===== config.mk =====
export PLATFORM = asap7
export DESIGN_NAME = bit_serializer
export DESIGN_NICKNAME = d
export VERILOG_FILES = /design/src/rtl/bit_serializer.sv
export SDC_FILE = /design/constraint.sdc
export NUM_CORES = 1
export LEC_CHECK = 0
export BUFFER_PORTS_ARGS = -buffer_cell BUFx3_ASAP7_75t_R
export CORE_MARGIN = 1.2
export CORE_UTILIZATION = 40
export CORNER = TC
export DETAILED_ROUTE_END_ITERATION = 8
export SLEW_MARGIN = 20
export SYNTH_ARGS = -nofsm -noshare
export SYNTH_HDL_FRONTEND = slang
export SYNTH_SLANG_ARGS = --single-unit
export TNS_END_PERCENT = 30

===== constraint.sdc =====
# times in ps, capacitances in fF
create_clock -name clk -period 293 [get_ports clk]
set_clock_uncertainty 10 [all_clocks]
set_input_delay 29.3 -clock clk [delete_from_list [all_inputs] [get_ports clk]]
set_output_delay 29.3 -clock clk [all_outputs]
set_load 1 [all_outputs]

===== src/rtl/bit_serializer.sv =====
// Parallel-to-serial front end for the sequence detector: takes words over a
// valid/ready handshake and emits them one bit per clock on x_out.
module bit_serializer #(
   parameter int unsigned WIDTH      = 8,
   parameter bit          MSB_FIRST  = 1'b1,
   parameter bit          IDLE_BIT   = 1'b0,
   parameter int unsigned GAP_CYCLES = 0
) (
   input  logic             clk,
   input  logic             reset,
   input  logic [WIDTH-1:0] in_data,
   input  logic             in_valid,
   output logic             in_ready,
   output logic             x_out,
   output logic             x_valid,
   output logic             frame_start,
   output logic             busy
);

   localparam int unsigned CW       = (WIDTH > 1) ? $clog2(WIDTH) : 1;
   localparam int unsigned GW       = (GAP_CYCLES > 1) ? $clog2(GAP_CYCLES) : 1;
   localparam int unsigned GAP_LAST = (GAP_CYCLES > 0) ? GAP_CYCLES - 1 : 0;
   localparam bit          NO_GAP   = (GAP_CYCLES == 0);

   typedef enum logic [1:0] {
      S_IDLE  = 2'd0,
      S_SHIFT = 2'd1,
      S_GAP   = 2'd2
   } state_t;

   state_t           state_q, state_d;
   logic [WIDTH-1:0] shreg_q, shreg_d;
   logic [CW-1:0]    bit_cnt_q, bit_cnt_d;
   logic [GW-1:0]    gap_cnt_q, gap_cnt_d;
   logic             x_out_d, x_valid_d, frame_start_d, busy_d;
   logic             last_bit, accept;
   logic             first_bit, next_bit;
   logic [WIDTH-1:0] load_word, shift_word;

   assign last_bit = (state_q == S_SHIFT) && (bit_cnt_q == CW'(WIDTH - 1));
   assign in_ready = reset & ((state_q == S_IDLE) | (last_bit & NO_GAP));
   assign accept   = in_valid & in_ready;

   // The shift register holds the bits still to be sent after the one on x_out
   assign first_bit  = MSB_FIRST ? in_data[WIDTH-1] : in_data[0];
   assign load_word  = MSB_FIRST ? {in_data[WIDTH-2:0], 1'b0} : {1'b0, in_data[WIDTH-1:1]};
   assign next_bit   = MSB_FIRST ? shreg_q[WIDTH-1] : shreg_q[0];
   assign shift_word = MSB_FIRST ? {shreg_q[WIDTH-2:0], 1'b0} : {1'b0, shreg_q[WIDTH-1:1]};

   // State register and registered outputs
   always_ff @(posedge clk or negedge reset) begin
      if (!reset) begin
         state_q     <= S_IDLE;
         shreg_q     <= '0;
         bit_cnt_q   <= '0;
         gap_cnt_q   <= '0;
         x_out       <= IDLE_BIT;
         x_valid     <= 1'b0;
         frame_start <= 1'b0;
         busy        <= 1'b0;
      end else begin
         state_q     <= state_d;
         shreg_q     <= shreg_d;
         bit_cnt_q   <= bit_cnt_d;
         gap_cnt_q   <= gap_cnt_d;
         x_out       <= x_out_d;
         x_valid     <= x_valid_d;
         frame_start <= frame_start_d;
         busy        <= busy_d;
      end
   end

   // Next-state and next-output logic; an accept always starts a fresh frame
   always_comb begin
      state_d       = state_q;
      shreg_d       = shreg_q;
      bit_cnt_d     = bit_cnt_q;
      gap_cnt_d     = gap_cnt_q;
      x_out_d       = IDLE_BIT;
      x_valid_d     = 1'b0;
      frame_start_d = 1'b0;

      if (accept) begin
         state_d       = S_SHIFT;
         shreg_d       = load_word;
         bit_cnt_d     = '0;
         x_out_d       = first_bit;
         x_valid_d     = 1'b1;
         frame_start_d = 1'b1;
      end else begin
         case (state_q)
            S_SHIFT: begin
               if (!last_bit) begin
                  x_out_d   = next_bit;
                  x_valid_d = 1'b1;
                  shreg_d   = shift_word;
                  bit_cnt_d = bit_cnt_q + CW'(1);
               end else if (!NO_GAP) begin
                  state_d   = S_GAP;
                  gap_cnt_d = '0;
               end else begin
                  state_d = S_IDLE;
               end
            end
            S_GAP: begin
               if (gap_cnt_q == GW'(GAP_LAST)) begin
                  state_d = S_IDLE;
               end else begin
                  gap_cnt_d = gap_cnt_q + GW'(1);
               end
            end
            S_IDLE: begin
               state_d = S_IDLE;
            end
            default: begin
               state_d = S_IDLE;
            end
         endcase
      end

      busy_d = (state_d != S_IDLE);
   end

endmodule


===== asap7_excerpts/config.mk =====
# From asap7/config.mk (excerpt)
# The design's config.mk overrides what is set with ?=.
export DONT_USE_CELLS          = *x1p*_ASAP7* *xp*_ASAP7*
export DONT_USE_CELLS          += SDF* ICG*
export MIN_ROUTING_LAYER       ?= M2
export MIN_CLK_ROUTING_LAYER   ?= M4
export MAX_ROUTING_LAYER       ?= M7

===== asap7_excerpts/tech.lef =====
# From asap7/lef/asap7_tech_1x_201209.lef (excerpt)
LAYER M1
  TYPE ROUTING ;
  DIRECTION VERTICAL ;
  PITCH 0.036 ;
  WIDTH 0.018 ;
END M1
LAYER M2
  TYPE ROUTING ;
  DIRECTION HORIZONTAL ;
  WIDTH 0.018 ;
  PITCH 0.045 0.036 ;
END M2
LAYER M3
  TYPE ROUTING ;
  DIRECTION VERTICAL ;
  PITCH 0.036 ;
  WIDTH 0.018 ;
END M3
LAYER M4
  TYPE ROUTING ;
  DIRECTION HORIZONTAL ;
  PITCH 0.048 ;
  WIDTH 0.024 ;
END M4
LAYER M5
  TYPE ROUTING ;
  DIRECTION VERTICAL ;
  PITCH 0.048 ;
  WIDTH 0.024 ;
END M5
LAYER M6
  TYPE ROUTING ;
  DIRECTION HORIZONTAL ;
  PITCH 0.064 ;
  WIDTH 0.032 ;
END M6
LAYER M7
  TYPE ROUTING ;
  DIRECTION VERTICAL ;
  PITCH 0.064 ;
  WIDTH 0.032 ;
  TYPE ROUTING ;
  DIRECTION VERTICAL ;
END M7
# From asap7/lef/asap7sc7p5t_28_R_1x_220121a.lef (excerpt)
SITE asap7sc7p5t
  CLASS CORE ;
  SIZE 0.054 BY 0.270 ;
END asap7sc7p5t

===== asap7_excerpts/setRC.tcl =====
# From asap7/setRC.tcl (excerpt)
# Resistance in kohm and capacitance in fF, per um of wire. Final timing uses extracted values instead.
set_layer_rc -layer M2 -resistance 4.62311E-02 -capacitance 1.84542E-01
set_layer_rc -layer M3 -resistance 3.63251E-02 -capacitance 1.53955E-01
set_layer_rc -layer M4 -resistance 2.03083E-02 -capacitance 1.89434E-01
set_layer_rc -layer M5 -resistance 1.93005E-02 -capacitance 1.71593E-01
set_layer_rc -layer M6 -resistance 1.18619E-02 -capacitance 1.76146E-01
set_layer_rc -layer M7 -resistance 1.25311E-02 -capacitance 1.47030E-01
set_wire_rc -signal -resistance 3.23151E-02 -capacitance 1.73323E-01
set_wire_rc -clock -resistance 5.13971E-02 -capacitance 1.44549E-01

===== asap7_excerpts/cells.lib =====
/* Excerpt of the cell library that the flow read, with its values unchanged. Cells: for some kinds
   of gate, the type with the most total area after synthesis of run 1. Some cells of the worst
   setup path after layout of run 1 are included. Delay tables are given for some arcs of that path,
   cut to the rows and columns near its slews and loads. The other tables are samples, cut to their
   first index points. All files have the units and conditions of the first. Everything else is left
   out. */
/* asap7/lib/NLDM/asap7sc7p5t_AO_RVT_TT_nldm_211120.lib.gz */
library (asap7sc7p5t_AO_RVT_TT_nldm_211120) {
  delay_model : table_lookup;
  capacitive_load_unit (1,ff);
  leakage_power_unit : "1pW";
  time_unit : "1ps";
  voltage_unit : "1V";
  input_threshold_pct_fall : 50;
  input_threshold_pct_rise : 50;
  nom_temperature : 25;
  nom_voltage : 0.7;
  output_threshold_pct_fall : 50;
  output_threshold_pct_rise : 50;
  slew_lower_threshold_pct_fall : 10;
  slew_lower_threshold_pct_rise : 10;
  slew_upper_threshold_pct_fall : 90;
  slew_upper_threshold_pct_rise : 90;
  operating_conditions (PVT_0P7V_25C) {
    process : 1;
    temperature : 25;
    voltage : 0.7;
  }
  cell (AO221x1_ASAP7_75t_R) {
    area : 0.1458;
    leakage_power () {
      value : 116.07;
    }
    pin (Y) {
      direction : output;
      function : "(A1 * A2) + (B1 * B2) + (C)";
    }
    pin (A1) {
      direction : input;
      capacitance : 0.47191;
    }
    pin (A2) {
      direction : input;
      capacitance : 0.437606;
    }
    pin (B1) {
      direction : input;
      capacitance : 0.517836;
    }
    pin (B2) {
      direction : input;
      capacitance : 0.484954;
    }
    pin (C) {
      direction : input;
      capacitance : 0.481658;
    }
  }
}
/* asap7/lib/NLDM/asap7sc7p5t_INVBUF_RVT_TT_nldm_220122.lib.gz */
library (asap7sc7p5t_INVBUF_RVT_TT_nldm_211120) {
  lu_table_template (delay_template_7x7_x1) {
    variable_1 : input_net_transition;
    variable_2 : total_output_net_capacitance;
  }
  cell (BUFx3_ASAP7_75t_R) {
    area : 0.08748;
    pin (Y) {
      direction : output;
      function : "A";
      timing () {
        related_pin : "A";
        timing_sense : positive_unate;
        timing_type : combinational;
        cell_fall (delay_template_7x7_x1) {
          index_1 ("10, 20, 40");
          index_2 ("1.44, 2.88, 5.76");
          values ( \
            "18.3329, 20.5664, 24.3236", \
            "22.0225, 24.2364, 27.9728", \
            "28.2286, 30.5576, 34.4179" \
          );
        }
      }
    }
    pin (A) {
      direction : input;
      capacitance : 0.62959;
    }
  }
}
/* asap7/lib/NLDM/asap7sc7p5t_OA_RVT_TT_nldm_211120.lib.gz */
library (asap7sc7p5t_OA_RVT_TT_nldm_211120) {
  lu_table_template (delay_template_7x7_x1) {
    variable_1 : input_net_transition;
    variable_2 : total_output_net_capacitance;
  }
  power_lut_template (power_template_7x7_x1) {
    variable_1 : input_transition_time;
    variable_2 : total_output_net_capacitance;
  }
  cell (OA211x2_ASAP7_75t_R) {
    area : 0.11664;
    leakage_power () {
      value : 158.446;
    }
    pin (Y) {
      direction : output;
      function : "(A1 * B * C) + (A2 * B * C)";
      internal_power () {
        related_pin : "C";
        when : "(!A1 * A2 * B)";
        rise_power (power_template_7x7_x1) {
          index_1 ("5, 10");
          index_2 ("1.44, 2.88");
          values ( \
            "0.182451, 0.188444", \
            "0.18054, 0.186668" \
          );
        }
      }
    }
    pin (A1) {
      direction : input;
      capacitance : 0.488092;
    }
    pin (A2) {
      direction : input;
      capacitance : 0.516908;
    }
    pin (B) {
      direction : input;
      capacitance : 0.393812;
    }
    pin (C) {
      direction : input;
      capacitance : 0.404454;
    }
  }
  cell (OA21x2_ASAP7_75t_R) {
    area : 0.10206;
    pin (Y) {
      direction : output;
      function : "(A1 * B) + (A2 * B)";
      timing () {
        related_pin : "A2";
        timing_sense : positive_unate;
        timing_type : combinational;
        cell_fall (delay_template_7x7_x1) {
          index_1 ("40, 80, 160");
          index_2 ("1.44, 2.88");
          values ( \
            "34.282, 37.7652", \
            "42.9291, 46.6267", \
            "55.0393, 59.0121" \
          );
        }
      }
    }
    pin (A1) {
      direction : input;
      capacitance : 0.554684;
    }
    pin (A2) {
      direction : input;
      capacitance : 0.584891;
    }
    pin (B) {
      direction : input;
      capacitance : 0.572654;
    }
  }
}
/* asap7/lib/NLDM/asap7sc7p5t_SEQ_RVT_TT_nldm_220123.lib */
library (asap7sc7p5t_SEQ_RVT_TT_nldm_220123) {
  lu_table_template (delay_template_7x7) {
    variable_1 : input_net_transition;
    variable_2 : total_output_net_capacitance;
  }
  power_lut_template (passive_power_template_7x1) {
    variable_1 : input_transition_time;
  }
  cell (DFFASRHQNx1_ASAP7_75t_R) {
    area : 0.37908;
    leakage_power () {
      value : 288.555;
    }
    pin (QN) {
      direction : output;
      function : "IQN";
      timing () {
        related_pin : "CLK";
        timing_sense : non_unate;
        timing_type : rising_edge;
        cell_rise (delay_template_7x7) {
          index_1 ("20, 40, 80");
          index_2 ("2.88, 5.76, 11.52");
          values ( \
            "70.0939, 84.197, 108.496", \
            "75.668, 89.7751, 114.05", \
            "83.5705, 97.6775, 121.97" \
          );
        }
      }
    }
    pin (CLK) {
      direction : input;
      capacitance : 0.462899;
      internal_power () {
        when : "(!D * !RESETN * !SETN * !QN)";
        rise_power (passive_power_template_7x1) {
          index_1 ("5, 10");
          values ( \
            "0.267014, 0.264108" \
          );
        }
      }
    }
    pin (D) {
      direction : input;
      capacitance : 0.561679;
    }
    pin (RESETN) {
      direction : input;
      capacitance : 0.73979;
    }
    pin (SETN) {
      direction : input;
      capacitance : 1.07945;
    }
    ff (IQN,IQNN) {
      clear : "!SETN";
      clocked_on : "CLK";
      next_state : "!D";
      preset : "!RESETN";
    }
  }
}
/* asap7/lib/NLDM/asap7sc7p5t_SIMPLE_RVT_TT_nldm_211120.lib.gz */
library (asap7sc7p5t_SIMPLE_RVT_TT_nldm_211120) {
  lu_table_template (delay_template_7x7_x1) {
    variable_1 : input_net_transition;
    variable_2 : total_output_net_capacitance;
  }
  cell (NOR3x2_ASAP7_75t_R) {
    area : 0.2916;
    pin (Y) {
      direction : output;
      function : "(!A * !B * !C)";
      timing () {
        related_pin : "A";
        timing_sense : negative_unate;
        timing_type : combinational;
        cell_fall (delay_template_7x7_x1) {
          index_1 ("80, 160");
          index_2 ("5.76, 11.52");
          values ( \
            "36.9405, 50.3461", \
            "50.0055, 68.4342" \
          );
        }
      }
    }
    pin (A) {
      direction : input;
      capacitance : 2.66285;
    }
    pin (B) {
      direction : input;
      capacitance : 2.60414;
    }
    pin (C) {
      direction : input;
      capacitance : 2.40228;
    }
  }
}

# The excerpt's cells in the synthesized netlist of run 1

Instances and area:

| cell type                     | number | area of all instances (um^2) |
|---|---|---|
| DFFASRHQNx1                   | 13     | 4.928 |
| OA211x2                       | 7      | 0.816 |
| AO221x1                       | 4      | 0.583 |
| OA21x2                        | 4      | 0.408 |
| NOR3x2                        | 1      | 0.292 |
| types not in the excerpt (14) | 39     | 2.989 |
| total                         | 68     | 10.016 |

# Worst setup path after layout of run 1, arc by arc

With extracted wires. A load is pins plus wire; the timer also models wire resistance, so a delay can differ from the table's value at that load.

Path type: register to output
Clock arrival at the launching flip-flop: 40.6 ps

Arc by arc:

| cell type   | arc     | transitions | wire delay to the input (ps) | input slew (ps) | fanout | output load (fF) | cell delay (ps) | output arrival (ps) |
|---|---|---|---|---|---|---|---|---|
| DFFASRHQNx1 | CLK->QN | rise->rise  | 0.0                          | 22.7            | 7      | 8.11             | 94.6            | 135.1 |
| NOR3x2      | A->Y    | rise->fall  | 0.7                          | 85.9            | 10     | 6.85             | 39.9            | 175.7 |
| OA21x2      | A2->Y   | fall->fall  | 1.1                          | 45.8            | 2      | 1.24             | 35.0            | 211.9 |
| BUFx3       | A->Y    | fall->fall  | 0.1                          | 11.4            | 1      | 1.19             | 18.4            | 230.3 |

Arrival: 230.5 ps
Data required time: 253.7 ps
Setup slack: 23.2 ps

==> results.toml, run 1 <==
[floorplan]
core_um2 = 22.6
die-area_um2 = 54.8
die_h_um = 7.40
pin_count = 16
initial_core_util_pct = 44.4
die_w_um = 7.40
num_rows = 17

[cells_and_area]
area_growth_pct = 31.3
nets = 112
fill_cells = 139
antennaDiodeCount = 0
drive_above_1_share_pct = 40.0
final_core_utilization_pct = 58.3

[timing]
rsz0062_at_grt = "false"
whs_ps = 5.03
maxSlewHeadroom_pct = 73.2
maxSlewViolCount = 0
tns_ps = 0
worst_slew_pin_slew_ps = 85.9
min_period_ps = 270
setup_viol = 0
period_share_pct = 92.1
max_freq_ghz = 3.71
finalHoldViolCount = 0
fin_ws_ps = 23.2

[clock_tree]
clk_latency_ps = 41
cts_tree = "built"
clk_path_buf_depth = 2
clkTransAtPathRegs_ps = 23
clock-root-buffer = "BUFx2"
cts.htree.levels = 1
numCtsBuffers = 3
numClockSinks = 13

[hold_path]
min_from = "in_valid"
hold_class = "input pin to flop"
whs_endpoint = "x_out$_DFF_PN0_"
min_path_cells = 2

[synth]
synth_area_um2 = 10.0
synth_fa_ha_area_share_pct = 0
netlist.area_leader.share_pct = 49.2
ys_ff_latch = 13
ys_seq_area_share_pct = 49.2
synth_simple_gate_area_share_pct = 17.2
syn_avg_cell_area_um2 = 0.147
synth_xor_area_share_pct = 0
synth-main-ff-cell = "DFFASRHQNx1"
yosysMostFrequentCell = "DFFASRHQNx1"
synth_comb_area_leader = "compound AO/OA/AOI/OAI gates"
yosys.area.top_type = "DFFASRHQNx1"
yosys-top-cells-count = "13 x DFFASRHQNx1, 12 x INVx1, 7 x OA211x2"
syn_inst = 68
synth_cell_types = 19
yosys_warnings = 1
synth.top_cells.by_area = "DFFASRHQNx1 49%, OA211x2 8.2%, AO221x1 5.8%, AND3x1 5.2%, INVx1 5.2%"
ys_async_sr_fraction_pct = 100
synth_compound_area_share_pct = 24.5

[place]
dp_worst_setup_slack_ps = 62.9
io_buffers = 15
gp_congestion = 0.477
dp_hpwl_um = 144

[worst_setup_path]
crit_type = "flop to primary output"
cp.arrival_ps = 230
cp_slowest_cell = "DFFASRHQNx1"
r2r.worst_path.cells = 3
r2r_slack_ps = 59
critPathMaxStageDelay_ps = 95
start_kind = "flop"
cp-end-kind = "primary output"
path_delay_family = "flip-flops"
worstPathCellList = "NOR3x2 > OA21x2 > BUFx3"
path_buf_inv = 1
cp.required_ps = 254
r2r_end = "bit_cnt_q[0]$_DFFE_PN0P_"
r2r_start = "bit_cnt_q[0]$_DFFE_PN0P_"
cp_max_fo = 10

[global_route]
busiest_layer = "M2"
global_route.usage.m4_pct = 1.52
use_m3_pct = 9.02
grtUsageTotal_pct = 4.85
grt_pass1_vias = 738
gr-total-overflow = 0
use_m2_pct = 10.4
grt_pass1_wl_um = 321
grt_max_degree = 14

[routing]
detail-route-antenna-nets = 0
dr.pass1.iters = 2
drt_wl_total_um = 189
num_vias = 750
wire_per_inst_um = 1.41
drc = 0
first_iter_violations = 9
viasPerCell = 5.60

[outcome]
outcome = "finished, final reports clean"

[pwr]
leakagePower_nw = 8.52
ir_drop_mv = 7.42
p_per_area_nw_per_um2 = 18900

[run]
maxCapViolations = 0
## registers in the layout, indices dropped and copies added, names as in the netlist
register and flops:
bit_cnt_q 3, state_q 1, shreg_q 7, x_out 1, frame_start 1
## logic make-up (layout without fill, tap and decap cells)
logic type / count (synthesis) / after routing
flops: 13 / 13
other cells: 1 / 13
simple gates: 17 / 17
compound gates: 21 / 21
buf+inv: 16 / 36
## power by group
part / total (W) / switching, W / internal [W]
clock: 0.0000302 / 0.0000163 / 0.0000138
sequential: 0.000103 / 0.0000231 / 0.0000801
combinational: 0.000116 / 0.0000562 / 0.0000595
## what timing repair did
item,4_1_cts,5_1_grt
setup endpoints to repair,0,0
setup buffers,0,0
hold buffers,3,0
resized for setup,0,0
endpoints found under the hold margin,14,0
## through the flow
stage	instance area [µm²]	power (W)	std cells
detailed placement	12.6	0.000220	127
global route	13.2	0.000262	134
CTS	13.2	0.000251	134
global placement	12.6	0.000219	127
floorplan	10.5	0.000198	80
finish	13.2	0.000249	134
## worst register-to-register path: stages (launching register included)
cell	delay (ps)
DFFASRHQNx1	95
OR3x2	59
AO21x1	30
OA211x2	38
## placed cells by master, fill, tap and decap left out
cell type / count
NAND2x1: 3
OR3x1: 2
BUFx3: 16
DFFASRHQNx1: 13
OA21x2: 4
AO32x1: 2
BUFx2: 7
INVx1: 12
TIEHIx1: 13
INVx2: 1
OA211x2: 7
AO221x1: 4
NOR3x2: 1
AND3x1: 6
AO21x1: 2
OR3x2: 1
OAI21x1: 2
OR4x1: 1
AND2x2: 3
## layer usage
layer  wire length, µm  vias to the layer above
M7                   0                        -
M4                  15                       13
M2                  72                      405
M1                   -                      288
M3                  88                       44
M5                  12                        0
M6                   0                        0
## how the worst max path moves through the flow
stage                               end  slack, ps                startpoint  cells past startpoint
5_1_grt                        in_ready         13  bit_cnt_q[0]$_DFFE_PN0P_                      3
2_1_floorplan  bit_cnt_q[0]$_DFFE_PN0P_         79  bit_cnt_q[1]$_DFFE_PN0P_                      3
6_report                       in_ready         23  bit_cnt_q[0]$_DFFE_PN0P_                      3
3_5_place_dp   bit_cnt_q[0]$_DFFE_PN0P_         63  bit_cnt_q[0]$_DFFE_PN0P_                      3
3_3_place_gp   bit_cnt_q[0]$_DFFE_PN0P_         64  bit_cnt_q[0]$_DFFE_PN0P_                      3
4_1_cts                        in_ready         22  bit_cnt_q[0]$_DFFE_PN0P_                      3
## area by class of cell
type                    count  area, µm²  area share (%)
inverters                  13      0.583            4.43
repair buffers             19       1.62            12.3
clock buffers               4      0.292            2.22
multi-input cells          38       4.17            31.7
tie cells                  13      0.569            4.32
flip-flops and latches     13       4.93            37.5
well taps                  34      0.991            7.54
No activity file was read; power rests on OpenSTA's default activity.
==> run 2, diff against run 1 <==
--- a/config.mk
+++ b/config.mk
@@ -9,6 +9,7 @@
 export CORE_MARGIN = 1.2
 export CORE_UTILIZATION = 40
 export CORNER = TC
+export CTS_CLUSTER_DIAMETER = 8
 export DETAILED_ROUTE_END_ITERATION = 8
 export SLEW_MARGIN = 20
 export SYNTH_ARGS = -nofsm -noshare
==> constraint.sdc (replaced) <==
# times in ps, capacitances in fF
create_clock -name clk -period 220 [get_ports clk]
set_clock_uncertainty 10 [all_clocks]
set_input_delay 22 -clock clk [delete_from_list [all_inputs] [get_ports clk]]
set_output_delay 22 -clock clk [all_outputs]
set_load 1 [all_outputs]
==> results.toml, run 2 (synthesized netlist as in run 1, its figures left out) <==
[clock_tree]
numCtsBuffers = 3
clk_path_buf_depth = 2
cts.htree.levels = 1
cts_resized = 0
cts_tree = "built"
clk_latency_ps = 42
clkTransAtPathRegs_ps = 24
numClockSinks = 13
clock-root-buffer = "BUFx2"

[pwr]
p_per_area_nw_per_um2 = 25600
pwr-share-comb_pct = 52.1
leakagePower_nw = 9.32
clockPowerShare_pct = 11.6
ir_drop_mv = 9.22
switchingPower_w = 0.000133
sw_frac_of_total_pct = 37.7
seqPwrFrac_pct = 36.3
p_int_w = 0.000221

[worst_setup_path]
start_kind = "flop"
cp-end-kind = "primary output"
r2r_start = "bit_cnt_q[1]$_DFFE_PN0P_"
worstSetupStartpoint = "bit_cnt_q[2]$_DFFE_PN0P_"
r2r.worst_path.cells = 4
cp.arrival_ps = 193
r2r_slack_ps = 2
setup.worst_path.end = "in_ready"
cp.required_ps = 188
crit_type = "flop to primary output"
r2r_end = "shreg_q[2]$_DFFE_PN0P_"
cp_max_fo = 4

[timing]
maxSlewHeadroom_pct = 81.4
worst_slew_pin_slew_ps = 59.4
fin_ws_ps = -5.21
period_share_pct = 102
max_freq_ghz = 4.44
min_period_ps = 225
whs_ps = 6.20
finalHoldViolCount = 0
maxSlewViolCount = 0
rsz0062_at_grt = "true"
setup_viol = 1

[global_route]
grtUsageTotal_pct = 5.06
grt_pass1_wl_um = 324
gr-total-overflow = 0
grt_pass1_vias = 770
grt_max_degree = 14

[routing]
detail-route-antenna-nets = 0
drt-m2-wl_um = 72
dr_wl_m3_um = 94
drc = 0
wire_per_inst_um = 1.37
first_iter_violations = 11
num_vias = 781
highest_layer = "M5"
dr.pass1.iters = 2
viasPerCell = 5.50
drt_wl_total_um = 194
dr_wl_m4_um = 15

[cells_and_area]
layout_common_cells = "22 x BUFx3, 13 x DFFASRHQNx1, 13 x TIEHIx1, 12 x INVx1, 9 x BUFx2"
largest_register_ffs = 7
area_growth_pct = 38.0
largest-register = "shreg_q"
antennaDiodeCount = 0
drive_above_1_share_pct = 44.4
reg_top3 = "shreg_q: 7 flops, bit_cnt_q: 3 flops"
nets = 120
final_common_cell = "BUFx3"

[floorplan]
die_w_um = 7.40
pin_count = 16
die-area_um2 = 54.8
initial_core_util_pct = 44.4
die_h_um = 7.40
num_rows = 17
core_um2 = 22.6

[place]
dp_hpwl_um = 154
io_buffers = 15
dp_worst_setup_slack_ps = 5.74
gp_congestion = 0.461

[outcome]
outcome = "finished, violations left"
violations = "setup timing"

[hold_path]
hold_class = "input pin to flop"

[run]
maxCapViolations = 0
## run 2: cell types whose count changed in the layout (fill, tap and decap cells not counted)
| cell | before | now |
|---|---|---|
| BUFx3 | 16 | 22 |
| BUFx2 | 7 | 9 |
## run 2: what timing repair did
action                     CTS  global route
hold endpoints to repair    14             0
setup buffers                1             1
setup endpoints to repair    1             7
pin swaps                    2             1
hold buffers                 5             0
## run 2: layout make-up
class                   instances  area, µm²
tie cells                      13      0.569
repair buffers                 27       2.29
inverters                      13      0.583
clock buffers                   4      0.292
multi-input cells              38       4.17
flip-flops and latches         13       4.93
fillers                       135       8.73
well taps                      34      0.991
## run 2: metrics by stage
stage | total power, W | std cells | area, µm² | TNS (ps) | util [%]
global route | 0.000371 | 142 | 13.8 | -35.5 | 61.3
floorplan | 0.000264 | 80 | 10.5 | 0 | -
global placement | 0.000305 | 131 | 13.0 | 0 | 57.6
detailed placement | 0.000306 | 131 | 13.0 | 0 | 57.6
CTS | 0.000353 | 141 | 13.7 | -8.92 | 60.9
finish | 0.000354 | 142 | 13.8 | -5.21 | 61.3
## run 2: routing by layer
layer,GRT usage [%],vias up
M1,-,304
M2,9.55,424
M3,9.87,40
M4,2.39,13
M5,3.19,0
M6,0,0
M7,0,-
## run 2: power by group through the flow
stage	Sequential, W	Combinational [W]	Clock (W)
after floorplan	0.000129	0.000135	0
after global placement	0.000130	0.000175	0
after detailed placement	0.000132	0.000175	0
after CTS	0.000129	0.000182	0.0000416
after global routing	0.000131	0.000195	0.0000447
final	0.000129	0.000185	0.0000411
## run 2: how the worst min path moves through the flow
stage                     from                       end  slack (ps)  cells after the start
finish              in_data[7]           x_out$_DFF_PN0_           6                      3
global route        in_data[7]           x_out$_DFF_PN0_           4                      3
CTS                 in_data[7]           x_out$_DFF_PN0_           6                      3
detailed placement       reset    shreg_q[2]$_DFFE_PN0P_           9                      1
global placement         reset    shreg_q[2]$_DFFE_PN0P_           9                      1
floorplan                reset  bit_cnt_q[0]$_DFFE_PN0P_          -9                      0
## run 2: critical path: stages (launching register included)
cell         delay [ps]
DFFASRHQNx1          79
NOR3x2               26
OA21x2               28
BUFx3                18
==> run 3, diff against run 2 <==
--- a/config.mk
+++ b/config.mk
@@ -5,8 +5,8 @@
 export SDC_FILE = /design/constraint.sdc
 export NUM_CORES = 1
 export LEC_CHECK = 0
+export ABC_AREA = 1
 export BUFFER_PORTS_ARGS = -buffer_cell BUFx3_ASAP7_75t_R
-export CORE_MARGIN = 1.2
 export CORE_UTILIZATION = 40
 export CORNER = TC
 export CTS_CLUSTER_DIAMETER = 8
==> results.toml, run 3 <==
[routing]
drc = 0
drt_wl_total_um = 177
detail-route-antenna-nets = 0
wire_per_inst_um = 1.09
highest_layer = "M5"
drt-m2-wl_um = 66
dr_wl_m3_um = 87
num_vias = 745
first_iter_violations = 5
viasPerCell = 4.57
dr_wl_m4_um = 9
dr.pass1.iters = 2

[cells_and_area]
largest_register_ffs = 7
drive_above_1_share_pct = 48.8
area_growth_pct = 53.5
antennaDiodeCount = 0
largest-register = "shreg_q"
final_common_cell = "BUFx3"
layout_common_cells = "23 x BUFx3, 21 x BUFx2, 15 x INVx1, 13 x DFFASRHQNx1, 13 x TIEHIx1"
nets = 139
reg_top3 = "shreg_q: 7 flops, bit_cnt_q: 3 flops"
fill_cells = 140

[clock_tree]
numClockSinks = 13
numCtsBuffers = 3
clk_path_buf_depth = 2
cts.htree.levels = 1
clock-root-buffer = "BUFx2"
cts_tree = "built"
clkTransAtPathRegs_ps = 27
clk_latency_ps = 43

[global_route]
grt_max_degree = 14
grt_pass1_vias = 793
gr-total-overflow = 0
grt_pass1_wl_um = 325
grtUsageTotal_pct = 5.33

[worst_setup_path]
worstSetupStartpoint = "bit_cnt_q[0]$_DFFE_PN0P_"
start_kind = "flop"
r2r.worst_path.cells = 7
crit_type = "flop to primary output"
r2r_slack_ps = -7
cp-end-kind = "primary output"
r2r_end = "shreg_q[1]$_DFFE_PN0P_"
cp.arrival_ps = 198
cp.required_ps = 188
cp_max_fo = 4
r2r_start = "bit_cnt_q[0]$_DFFE_PN0P_"

[synth]
synth_area_um2 = 10.1
ys_seq_area_share_pct = 48.9
ys_ff_latch = 13
netlist.area_leader.share_pct = 48.9
yosysMostFrequentCell = "INVx1"
syn_avg_cell_area_um2 = 0.142
yosys-top-cells-count = "15 x INVx1, 13 x DFFASRHQNx1, 13 x NAND2x1"
syn_inst = 71
yosys_warnings = 1
yosys.area.top_type = "DFFASRHQNx1"
synth_cell_types = 17
synth.top_cells.by_area = "DFFASRHQNx1 49%, NAND2x1 11%, AOI21x1 9.3%, AND2x2 7.8%, INVx1 6.5%"
synth-main-ff-cell = "DFFASRHQNx1"
ys_async_sr_fraction_pct = 100

[timing]
max_freq_ghz = 4.36
period_share_pct = 104
tns_ps = -35.9
fin_ws_ps = -9.59
worst_slew_pin_slew_ps = 58.7
maxSlewViolCount = 0
maxSlewHeadroom_pct = 81.6
whs_ps = 1.94
min_period_ps = 230
finalHoldViolCount = 0
rsz0062_at_grt = "true"
setup_viol = 8

[floorplan]
num_rows = 18
core_um2 = 24.1
die-area_um2 = 49.3
initial_core_util_pct = 41.7
pin_count = 16
die_h_um = 7.02
die_w_um = 7.02

[place]
io_buffers = 15
gp_congestion = 0.488
dp_hpwl_um = 125

[pwr]
leakagePower_nw = 10.9
ir_drop_mv = 9.72
p_per_area_nw_per_um2 = 25100
fin_total_pwr_w = 0.000388

[outcome]
violations = "setup timing"
outcome = "finished, violations left"

[hold_path]
hold_class = "input pin to async pin"

[run]
maxCapViolations = 0
-- run 3: cell count changes after synthesis, moves of 2 or more --
cell and delta:
AOI211x1 +2, OA21x2 -3, AND3x1 -6, OAI21x1 -2
OR3x1 -2, OA211x2 -7, AND2x2 +6, AOI21x1 +8
AO221x1 -4, NAND2x1 +10, AO32x1 -2, INVx1 +3
-- run 3: cell type report --
class / count / area (µm²) / area share [%]
clock buffer: 4 / 0.423 / 2.73
inverter: 16 / 0.744 / 4.81
multi-input combinational: 39 / 4.29 / 27.7
sequential: 13 / 4.93 / 31.9
tap: 36 / 1.05 / 6.79
tie: 13 / 0.569 / 3.68
timing repair buffer: 42 / 3.47 / 22.4
-- run 3: report_power, final --
group | total, W | internal [W] | switching, W | leakage [nW]
Sequential | 0.000117 | 0.000103 | 0.0000142 | 2.14
Clock | 0.0000576 | 0.0000330 | 0.0000246 | 0.512
Combinational | 0.000213 | 0.000107 | 0.000106 | 8.26
Total | 0.000388 | 0.000242 | 0.000145 | 10.9
-- run 3: layer usage --
metal / vias up / global-route usage (%)
M4: 15 / 2.44
M5: 0 / 3.62
M3: 31 / 10.0
M1: 309 / -
M7: - / 0
M6: 0 / 0
M2: 390 / 10.4
-- run 3: critical path, cell delays in order (launching register included) --
cell and delay (ps):
DFFASRHQNx1 72, NOR2x2 16, AOI21x1 24, NOR2x1 20
BUFx3 22
-- run 3: how the worst max path moves through the flow --
stage | to | slack [ps] | cells past startpoint
floorplan | bit_cnt_q[0]$_DFFE_PN0P_ | -6 | 5
global placement | shreg_q[2]$_DFFE_PN0P_ | -10 | 6
detailed placement | shreg_q[4]$_DFFE_PN0P_ | -14 | 6
CTS | in_ready | -10 | 4
global route | in_ready | -22 | 4
finish | in_ready | -10 | 4
-- run 3: repair_timing --
action	4_1_cts	5_1_grt
gates resized for setup	0	4
gates cloned	0	0
hold endpoints to repair	22	2
setup endpoints to repair	9	12
hold buffers	16	2
setup buffers	3	0
pin swaps	2	2
-- run 3: per-stage QoR --
stage | util, % | area (µm²) | setup WS, ps | instances
6_report | 64.1 | 15.5 | -9.59 | 163
3_3_place_gp | 55.2 | 13.3 | -10.3 | 138
4_1_cts | 62.9 | 15.2 | -10.1 | 161
5_1_grt | 64.1 | 15.5 | -22.4 | 163
3_5_place_dp | 55.2 | 13.3 | -13.8 | 138
2_1_floorplan | - | 10.6 | -5.62 | 83
-- run 3: logic make-up (layout without fill, tap and decap cells) --
kind of cell,count (synthesis),in the layout,share of synthesized area [%]
other,1,13,0.434
buffers and inverters,18,62,9.26
AOI/OAI and AO/OA,14,14,17.1
DFF,13,13,48.9
and+or+nand+nor,25,25,24.3
